--- src/rtl/button_cmd_sched_if.sv ---
// rtl/button_cmd_sched_if.sv - press/ack inputs and command/status outputs of the button command scheduler
interface button_cmd_sched_if;
    logic [3:0] press;
    logic       ack;
    logic       valid;
    logic [1:0] code;
    logic [3:0] pending;
    logic [7:0] drop_count;

    modport master (
        output press,
        output ack,
        input  valid,
        input  code,
        input  pending,
        input  drop_count
    );

    modport slave (
        input  press,
        input  ack,
        output valid,
        output code,
        output pending,
        output drop_count
    );
endinterface

--- src/rtl/button_cmd_sched.sv ---
// rtl/button_cmd_sched.sv - round-robin scheduler turning button presses into acked commands with holdoff
module button_cmd_sched #(
    parameter int unsigned HOLDOFF = 4
) (
    input  logic               clk_i,
    input  logic               rst_i,
    button_cmd_sched_if.slave  sched_io
);

    typedef enum logic [1:0] {
        S_IDLE  = 2'd0,
        S_ISSUE = 2'd1,
        S_HOLD  = 2'd2
    } state_e;

    // The IDLE grant cycle is itself one Valid=0 cycle, so HOLD covers the other HOLDOFF-1.
    localparam bit         SKIP_HOLD = (HOLDOFF <= 1);
    localparam logic [3:0] HOLD_LOAD = SKIP_HOLD ? 4'd0 : 4'(HOLDOFF - 1);

    state_e     state_q;
    logic       valid_q;
    logic [1:0] code_q;
    logic [1:0] last_q;
    logic [3:0] cnt_q;
    logic [3:0] pending_q;
    logic [3:0] pending_d;
    logic [7:0] drop_q;
    logic [7:0] drop_d;

    logic       grant_found;
    logic [1:0] grant_idx;
    logic [1:0] cand;
    logic [3:0] clr_mask;
    logic [3:0] dropped;
    logic [2:0] drop_inc;
    logic [8:0] drop_sum;

    always_comb begin
        grant_found = 1'b0;
        grant_idx   = last_q;
        cand        = 2'd0;
        for (int k = 1; k <= 4; k++) begin
            cand = last_q + 2'(k);
            if (!grant_found && pending_q[cand]) begin
                grant_found = 1'b1;
                grant_idx   = cand;
            end
        end
    end

    // A press landing on the bit being granted re-arms it instead of counting as a drop.
    always_comb begin
        clr_mask  = (state_q == S_IDLE && grant_found) ? (4'b0001 << grant_idx) : 4'b0000;
        pending_d = (pending_q & ~clr_mask) | sched_io.press;
        dropped   = sched_io.press & pending_q & ~clr_mask;
        drop_inc  = 3'(dropped[0]) + 3'(dropped[1]) + 3'(dropped[2]) + 3'(dropped[3]);
        drop_sum  = {1'b0, drop_q} + 9'(drop_inc);
        drop_d    = drop_sum[8] ? 8'hFF : drop_sum[7:0];
    end

    always_ff @(posedge clk_i) begin
        if (rst_i) begin
            state_q   <= S_IDLE;
            valid_q   <= 1'b0;
            code_q    <= 2'd0;
            last_q    <= 2'd3;
            cnt_q     <= 4'd0;
            pending_q <= 4'd0;
            drop_q    <= 8'd0;
        end else begin
            pending_q <= pending_d;
            drop_q    <= drop_d;
            case (state_q)
                S_IDLE: begin
                    if (grant_found) begin
                        state_q <= S_ISSUE;
                        valid_q <= 1'b1;
                        code_q  <= grant_idx;
                        last_q  <= grant_idx;
                    end
                end
                S_ISSUE: begin
                    if (sched_io.ack) begin
                        valid_q <= 1'b0;
                        if (SKIP_HOLD) begin
                            state_q <= S_IDLE;
                        end else begin
                            state_q <= S_HOLD;
                            cnt_q   <= HOLD_LOAD;
                        end
                    end
                end
                S_HOLD: begin
                    valid_q <= 1'b0;
                    if (cnt_q <= 4'd1) begin
                        state_q <= S_IDLE;
                        cnt_q   <= 4'd0;
                    end else begin
                        cnt_q <= cnt_q - 4'd1;
                    end
                end
                default: begin
                    state_q <= S_IDLE;
                    valid_q <= 1'b0;
                    cnt_q   <= 4'd0;
                end
            endcase
        end
    end

    assign sched_io.valid      = valid_q;
    assign sched_io.code       = code_q;
    assign sched_io.pending    = pending_q;
    assign sched_io.drop_count = drop_q;

endmodule

--- src/flat_wrapper.sv ---
// flat-port wrapper written by rule: the top's interface ports become plain ports
module button_cmd_sched_flat 
#(
    parameter int unsigned HOLDOFF = 4
)
  (clk_i, rst_i, sched_io_press, sched_io_ack, sched_io_valid, sched_io_code, sched_io_pending, sched_io_drop_count);
  button_cmd_sched_if sched_io_i ();
  input  logic clk_i;
  input  logic rst_i;
  input wire logic [$bits(sched_io_i.press)-1:0] sched_io_press;
  input wire logic [$bits(sched_io_i.ack)-1:0] sched_io_ack;
  output wire logic [$bits(sched_io_i.valid)-1:0] sched_io_valid;
  output wire logic [$bits(sched_io_i.code)-1:0] sched_io_code;
  output wire logic [$bits(sched_io_i.pending)-1:0] sched_io_pending;
  output wire logic [$bits(sched_io_i.drop_count)-1:0] sched_io_drop_count;
  assign sched_io_i.press = sched_io_press;
  assign sched_io_i.ack = sched_io_ack;
  assign sched_io_valid = sched_io_i.valid;
  assign sched_io_code = sched_io_i.code;
  assign sched_io_pending = sched_io_i.pending;
  assign sched_io_drop_count = sched_io_i.drop_count;
  button_cmd_sched #(.HOLDOFF(HOLDOFF)) u_core (.clk_i(clk_i), .rst_i(rst_i), .sched_io(sched_io_i));
endmodule
--- config.mk ---
export PLATFORM = ihp-sg13g2
export DESIGN_NAME = button_cmd_sched_flat
export DESIGN_NICKNAME = d
export VERILOG_FILES = /design/src/rtl/button_cmd_sched_if.sv /design/src/rtl/button_cmd_sched.sv /design/src/flat_wrapper.sv
export SDC_FILE = /design/constraint.sdc
export NUM_CORES = 1
export LEC_CHECK = 0
export BUFFER_PORTS_ARGS = -buffer_cell sg13g2_buf_1
export CAP_MARGIN = 20
export CORE_MARGIN = 17
export CORE_UTILIZATION = 62
export DETAILED_ROUTE_END_ITERATION = 16
export PLACE_DENSITY = 0.84
export SLEW_MARGIN = 0
export SYNTH_ARGS = -nofsm -noshare
export SYNTH_HDL_FRONTEND = slang
export SYNTH_SLANG_ARGS = --single-unit
--- constraint.sdc ---
create_clock -name clk_i -period 2.5 [get_ports clk_i]
set_input_delay 0.125 -clock clk_i [delete_from_list [all_inputs] [get_ports clk_i]]
set_output_delay 0.125 -clock clk_i [all_outputs]
set_load 0.005 [all_outputs]
==> results of run 1 <==
## cells in the mapped netlist (all sizes together)
| cell type | count | area [um2] |
|---|---|---|
| a221oi | 7 | 102 |
| or4 | 1 | 14.5 |
| inv | 21 | 114 |
| dfrbpq | 23 | 1130 |
| buf | 5 | 58.1 |
| tiehi | 1 | 7.26 |
| or3 | 2 | 27.2 |
| and2 | 9 | 81.6 |
| nand3 | 10 | 90.7 |
| a22oi | 1 | 10.8 |
| nor2b | 3 | 27.2 |
| nand2b | 8 | 72.6 |
| nor3 | 11 | 107 |
| nand4 | 2 | 21.8 |
| nand2 | 9 | 65.3 |
| nor4 | 5 | 65.3 |
| xnor2 | 2 | 29.0 |
| a21o | 2 | 25.4 |
| mux2 | 2 | 38.1 |
| nor2 | 15 | 109 |
| a21oi | 20 | 181 |
| and3 | 3 | 38.1 |
| nand3b | 1 | 12.7 |
| or2 | 6 | 59.9 |
| o21ai | 16 | 145 |
## worst min path at each step
stage | startpoint | end | slack, ps
final | sched_io_press[1] | u_core.sched_io.pending[1] | 100
after CTS | sched_io_press[1] | u_core.sched_io.pending[1] | 80
after global routing | sched_io_press[1] | u_core.sched_io.pending[1] | 70
after floorplan | sched_io_press[1] | u_core.sched_io.pending[1] | 220
after global placement | u_core.cnt_q[3] | u_core.cnt_q[3] | 270
after detailed placement | u_core.cnt_q[3] | u_core.cnt_q[3] | 270
## state kept, by name, indices dropped and copies added (netlist names)
name / count
u_core.sched_io.valid: 1
u_core.state_q: 2
u_core.cnt_q: 4
u_core.sched_io.drop_count: 8
u_core.sched_io.pending: 4
u_core.sched_io.code: 2
u_core.last_q: 2
## power by group through the flow
stage / sequential, mW / combinational, mW / clock (mW)
after CTS: 0.563 / 0.164 / 0.123
after detailed placement: 0.573 / 0.162 / 0
after global routing: 0.566 / 0.187 / 0.135
after floorplan: 0.566 / 0.125 / 0
after global placement: 0.570 / 0.158 / 0
final: 0.563 / 0.165 / 0.119
## worst register-to-register path: cells and delay by family (launching register included)
kind / cells / stage delay [ps]
compound gates: 4 / 1150
flops: 1 / 290
simple gates: 3 / 360
mux: 1 / 230
## layout make-up
type,count,area [um2],share of cell area
clock inverter,1,5.44,0.00183
sequential,23,1130,0.379
timing repair buffer,26,191,0.0641
tie,23,167,0.0561
inverter,21,114,0.0384
multi-input combinational,135,1320,0.445
clock buffer,5,45.4,0.0153
## cells by family after synthesis
family,Yosys count
other cells,1
compound gates,46
buf+inv,26
flops,23
xor+xnor,2
simple gates,85
mux,2
## what timing repair did
action,CTS,global route
endpoints found under the setup margin,0,1
hold buffers,0,0
setup buffers,0,2
## per-layer routing
layer / global-route usage / vias up / wire length, um
Metal5: 0 / - / 13
Metal4: 0.00504 / 4 / 351
Metal3: 0.0974 / 63 / 1880
Metal2: 0.199 / 620 / 2500
Metal1: - / 738 / -
==> impl_metrics.toml, run 1 <==
[placement]
place_congestion = 0.471
placed_area_um2 = 2910
preCtsSetupSlack_ps = 227
portBuffers = 21
place_hpwl_mm = 3.72
place_inst = 226

[critical_path]
path_delay_family = "compound AO/OA/AOI/OAI gates"
timing.reg2reg.setup_slack_ps = 350
cp_common_cell = "a221oi_1"
crit_end = "u_core.sched_io.drop_count[3]"
crit_chain = "nor4_2 > or3_2 > a21o_1 > a221oi_1 > a221oi_1 > a221oi_1 > mux2_1 > nor2_1"
reg2regPathDepth = 8
crit_type = "flip-flop to flip-flop"
crit_fanout = 8
timing.rr.end = "u_core.sched_io.drop_count[3]"
cpPeakStageDelay_ps = 410
crit_path_start_kind = "flip-flop"
timing.rr.start = "u_core.sched_io.pending[0]"
path_depth = 8
worstPathBufferInverterCount = 0
cp.arrival_ps = 2230
startpoint = "u_core.sched_io.pending[0]"
critPathSlowestCell = "a221oi_1"
required_ps = 2580
endpoint_kind = "flip-flop"

[layout]
synthToLayoutAreaGrowth_pct = 13.0
final_cell_mix = "buf_1 (25), dfrbpq_1 (23), tiehi (23)"
drive_gt1_frac = 0.0556
fin_area_um2 = 2970
final_common_cell = "buf_1"
fin_nets = 242
final_core_util = 0.759
diodes = 0
finalNonFillerCells = 234
nFillCells = 182

[timing]
worst_pin_slew_ps = 457
period_share = 0.862
setup_viol = 0
setup_tns_ps = 0
max_freq_mhz = 464
rsz0062_at_grt = "false"
hold_ws_ps = 95.3
timing.final.ws_setup_ps = 346
period_needed_ps = 2150
relSlewSlack = 0.818
slew_violations = 0
skew_ps = 3.76
drv_fanout = 0
hold_viol_final = 0

[cts]
cts-root-buf = "buf_2"
clk_pin_slew_worst_paths_ps = 70
cts_tree = "done"
cts-resized-gates = 0
cts-htree-levels = 2
cts_buffer_depth = 2
cts.sinks = 23
numCtsBuffers = 5
clk_latency_ps = 200

[routing]
antenna_left = 0
drtIter0Drc = 189
wirelength_mm = 4.75
via_count = 1425
first_pass_iters = 4
route.detailed.drc = 0
viasPerCell = 6.09
wl_per_cell_um = 20.3

[logic_synthesis]
netlist_instances = 185
synth.area.mux_share = 0.0145
yosys_warnings = 1
ys_seq_area_frac = 0.428
synth_comb_area_leader = "simple AND/OR/NAND/NOR gates"
synth_cell_types = 31
synth-simple-area-share = 0.301
syn-cell-area_um2 = 2630
ys_ff_latch = 23
synth_xor_xnor_area_share = 0.0110
synth_compound_area_frac = 0.177
avgSynthCellArea_um2 = 14.2

[power]
p_sw_mw = 0.202
p_sw_frac = 0.239
p_leak_nw = 70.1
internal_power_mw = 0.645
max-vdd-ir-drop_v = 0.00223
power.share.clock = 0.140
power_mw = 0.847
powerDensity_nw_per_um2 = 285
pwr-share-comb = 0.195
seqPwrFrac = 0.665

[run]
cap_violations = 0

[floorplan]
die-area_um2 = 9830
io_pins = 22
die-height_um = 99.1
core_region_area_um2 = 3920
die_x_um = 99.1
start_util = 0.671
nWellTaps = 0
row_count = 16

[global_route]
grtUsageTotal = 0.0721
antenna_found_initial = 0
grt_pass1_vias = 1333
grt_pass1_wl_mm = 7.86
grt_max_degree = 9
overflow = 0

[worst_hold_path]
worstHoldPathType = "primary input to flip-flop"
hold_depth = 3

[run_status]
outcome = "finished, final reports clean"
Power figures use the tool's default switching activity.
==> run 2: changes to the inputs <==
- BUFFER_PORTS_ARGS: -buffer_cell sg13g2_buf_1 -> default
- CORE_UTILIZATION: 62 -> 46
- DONT_BUFFER_PORTS: default -> 1
- PLACE_DENSITY: 0.84 -> 0.59
==> impl_metrics.toml, run 2 (synthesis results as in run 1) <==
[run_status]
outcome = "finished, final reports clean"

[routing]
wirelength_mm = 4.83
wl_per_cell_um = 22.7
drtIter0Drc = 106
viasPerCell = 6.20
first_pass_iters = 4
antenna_left = 0
route.detailed.drc = 0
via_count = 1320

[timing]
hold_viol_final = 0
period_share = 0.919
timing.final.ws_setup_ps = 201
hold_ws_ps = 27.7
max_freq_mhz = 435
worst_pin_slew_ps = 472
relSlewSlack = 0.812
slew_violations = 0
drv_fanout = 0
skew_ps = 2.02
setup_tns_ps = 0
period_needed_ps = 2300
setup_viol = 0
rsz0062_at_grt = "false"

[layout]
synthToLayoutAreaGrowth_pct = 8.90
drive_gt1_frac = 0.0563
nFillCells = 335
largest_reg_flops = 8
fin_nets = 221
final_core_util = 0.533
final_cell_mix = "dfrbpq_1 (23), tiehi (23), inv_1 (22)"
diodes = 0

[floorplan]
row_count = 19
die_x_um = 110
core_region_area_um2 = 5380
start_util = 0.489
die-area_um2 = 12000
nWellTaps = 0
io_pins = 22
die-height_um = 110

[critical_path]
endpoint_kind = "flip-flop"
crit_path_start_kind = "flip-flop"
cp_common_cell = "a221oi_1"
crit_type = "flip-flop to flip-flop"
worstPathBufferInverterCount = 0
cp.arrival_ps = 2380
critPathSlowestCell = "a221oi_1"
crit_chain = "nor4_2 > or3_2 > a21o_1 > a221oi_1 > a221oi_1 > a221oi_1 > or3_1 > and3_1"
required_ps = 2580
crit_fanout = 8
path_delay_family = "compound AO/OA/AOI/OAI gates"
cpPeakStageDelay_ps = 440

[cts]
cts_buffer_depth = 2
cts-resized-gates = 0
cts.sinks = 23
cts_tree = "done"
cts-root-buf = "buf_4"
clk_pin_slew_worst_paths_ps = 50
ctsHoldBuffers = 2
numCtsBuffers = 5
cts-htree-levels = 2
clk_latency_ps = 190
cts_setup_buffers = 0

[worst_hold_path]
worstHoldPathType = "primary input to flip-flop"

[global_route]
grt_pass1_vias = 1290
metal2_usage = 0.155
grt-busiest-layer = "Metal2"
grtUsageTotal = 0.0592
grtUsagemetal3 = 0.0900
grt_pass1_wl_mm = 7.95
antenna_found_initial = 0
overflow = 0
grt_max_degree = 12
metal4_usage = 0.000400

[power]
p_leak_nw = 162
power_mw = 0.876
max-vdd-ir-drop_v = 0.00158
powerDensity_nw_per_um2 = 306

[placement]
place_congestion = 0.468
place_hpwl_mm = 3.59
preCtsSetupSlack_ps = 232
portBuffers = 0

[run]
cap_violations = 0
## run 2: cell count changes in the layout (fill, tap and decap cells not counted)
| cell | delta |
|---|---|
| buf_1 | -22 |
| buf_2 | -6 |
| dlygate4sd3_1 | +2 |
| buf_4 | +5 |
## run 2: area by class of cell
cell class | count | area, um2 | area share
multi-input cells | 135 | 1320 | 0.462
flip-flops and latches | 23 | 1130 | 0.393
tie cells | 23 | 167 | 0.0583
inverters | 21 | 114 | 0.0399
clock buffers | 5 | 72.6 | 0.0253
repair buffers | 5 | 54.4 | 0.0190
clock inverters | 1 | 5.44 | 0.00190
## run 2: power by group
group	switching [mW]	internal [mW]
Clock	0.0822	0.0750
Sequential	0.0297	0.540
Combinational	0.0888	0.0602
Total	0.201	0.675
## run 2: through the flow
stage               std cells  instance area (um2)
finish                    213                 2860
global route              213                 2860
CTS                       212                 2860
detailed placement        204                 2750
global placement          204                 2750
floorplan                 207                 2790
## run 2: path summary, 6_finish.rpt
kind                              start                            end  slack [ps]  depth (start not counted)
max reg2reg  u_core.sched_io.pending[0]  u_core.sched_io.drop_count[6]         200                          8
min                   sched_io_press[1]     u_core.sched_io.pending[1]          30                          2
max          u_core.sched_io.pending[0]  u_core.sched_io.drop_count[6]         200                          8
min reg2reg             u_core.cnt_q[3]                u_core.cnt_q[3]         280                          2
## run 2: worst register-to-register path: stages, from the launching register on
cell and delay, ps:
dfrbpq_1 290, nor4_2 120, or3_2 200, a21o_1 180
a221oi_1 420, a221oi_1 230, a221oi_1 440, or3_1 190
and3_1 120
## run 2: routing by layer
layer	share of wire	wire length [um]
Metal2	0.53	2550
Metal3	0.44	2130
Metal4	0.031	152
Metal5	0	0
==> run 3: changes to the inputs <==
- CELL_PAD_IN_SITES_DETAIL_PLACEMENT: default -> 1
- CELL_PAD_IN_SITES_GLOBAL_PLACEMENT: default -> 1
- PLACE_DENSITY: 0.59 -> 0.74
==> impl_metrics.toml, run 3 (synthesis results as in run 1) <==
[placement]
place_hpwl_mm = 3.98
preCtsSetupSlack_ps = 155
place_congestion = 0.459
portBuffers = 0

[routing]
wirelength_mm = 5.35
drtIter0Drc = 56
viasPerCell = 6.26
via_count = 1339
route.detailed.drc = 0
first_pass_iters = 4
wl_metal2_mm = 2.88
wl_per_cell_um = 25.0
wl_metal3_mm = 2.25
metal4_length_um = 216
antenna_left = 0

[global_route]
grtUsageTotal = 0.0628
grt_pass1_wl_mm = 8.42
antenna_found_initial = 0
grt_pass1_vias = 1348
overflow = 0
grt_max_degree = 17

[timing]
skew_ps = 5.73
period_share = 0.871
rsz0062_at_grt = "false"
setup_tns_ps = 0
slew_violations = 0
setup_viol = 0
period_needed_ps = 2180
relSlewSlack = 0.809
max_freq_mhz = 459
worst_pin_slew_ps = 479
timing.final.ws_setup_ps = 323
hold_viol_final = 0
drv_fanout = 0

[layout]
largest_reg_flops = 8
final_cell_mix = "dfrbpq_1 (23), tiehi (23), inv_1 (22)"
diodes = 0
fin_nets = 222
synthToLayoutAreaGrowth_pct = 8.90
drive_gt1_frac = 0.0607

[floorplan]
die-height_um = 110
die_x_um = 110
row_count = 19
nWellTaps = 0
io_pins = 22
start_util = 0.489
die-area_um2 = 12000
core_region_area_um2 = 5380

[cts]
cts-resized-gates = 0
cts-htree-levels = 2
cts-root-buf = "buf_4"
cts_tree = "done"
clk_pin_slew_worst_paths_ps = 50
clk_latency_ps = 190
cts_buffer_depth = 2
cts.sinks = 23
numCtsBuffers = 5

[critical_path]
crit_type = "flip-flop to flip-flop"
endpoint_kind = "flip-flop"
cp.arrival_ps = 2250
crit_fanout = 8
crit_path_start_kind = "flip-flop"
required_ps = 2580

[power]
p_leak_nw = 142
powerDensity_nw_per_um2 = 308
max-vdd-ir-drop_v = 0.00291

[run]
cap_violations = 0

[worst_hold_path]
worstHoldPathType = "primary input to flip-flop"

[run_status]
outcome = "finished, final reports clean"
[run 3: cell count changes in the layout (fill, tap and decap cells not counted)]
cell,delta
dlygate4sd3_1,-1
buf_1,+1
buf_2,+1
[run 3: final cells by class]
| type | instances | area [um2] |
|---|---|---|
| fill | 406 | 2510 |
| inverter | 21 | 114 |
| multi-input combinational | 135 | 1320 |
| sequential | 23 | 1130 |
| tie | 23 | 167 |
| clock inverter | 1 | 5.44 |
| clock buffer | 5 | 72.6 |
| timing repair buffer | 6 | 54.4 |
[run 3: through the flow]
stage | hold slack [ps] | cell area [um2] | total power, mW | util | instances
detailed placement | 191 | 2740 | 0.725 | 0.509 | 203
global placement | 190 | 2740 | 0.717 | 0.509 | 203
finish | 29.4 | 2860 | 0.882 | 0.533 | 214
global route | 15.4 | 2860 | 0.927 | 0.533 | 214
CTS | 19.8 | 2830 | 0.888 | 0.527 | 210
floorplan | 220 | 2790 | 0.692 | - | 207
[run 3: worst max-delay path, cell delays in order (launching register included)]
cell,delay [ps]
dfrbpq_1,290
nor4_2,120
or3_2,200
a21o_1,180
a221oi_1,420
a221oi_1,240
a221oi_1,330
mux2_1,220
nor2_1,50
[run 3: what timing repair did]
item,CTS,global route
endpoints found under the setup margin,0,6
endpoints found under the hold margin,16,0
setup buffers,0,2
hold buffers,1,0
[run 3: path summary, 6_finish.rpt]
kind                              start                             to  slack [ps]  cells past startpoint
max          u_core.sched_io.pending[1]  u_core.sched_io.drop_count[3]         320                      8
min                   sched_io_press[3]     u_core.sched_io.pending[3]          30                      2
max reg2reg  u_core.sched_io.pending[1]  u_core.sched_io.drop_count[3]         320                      8
min reg2reg             u_core.cnt_q[3]                u_core.cnt_q[3]         280                      2
[run 3: routing by layer]
metal	vias up	track usage	share of wire
Metal1	698	-	-
Metal2	605	0.169	0.54
Metal3	36	0.0900	0.42
Metal4	0	0.00280	0.040
Metal5	-	0	0
[run 3: report_power, final]
group,total [mW],internal [mW],switching [mW]
sequential,0.570,0.540,0.0303
clock,0.158,0.0750,0.0830
combinational,0.153,0.0588,0.0947
total,0.882,0.674,0.208
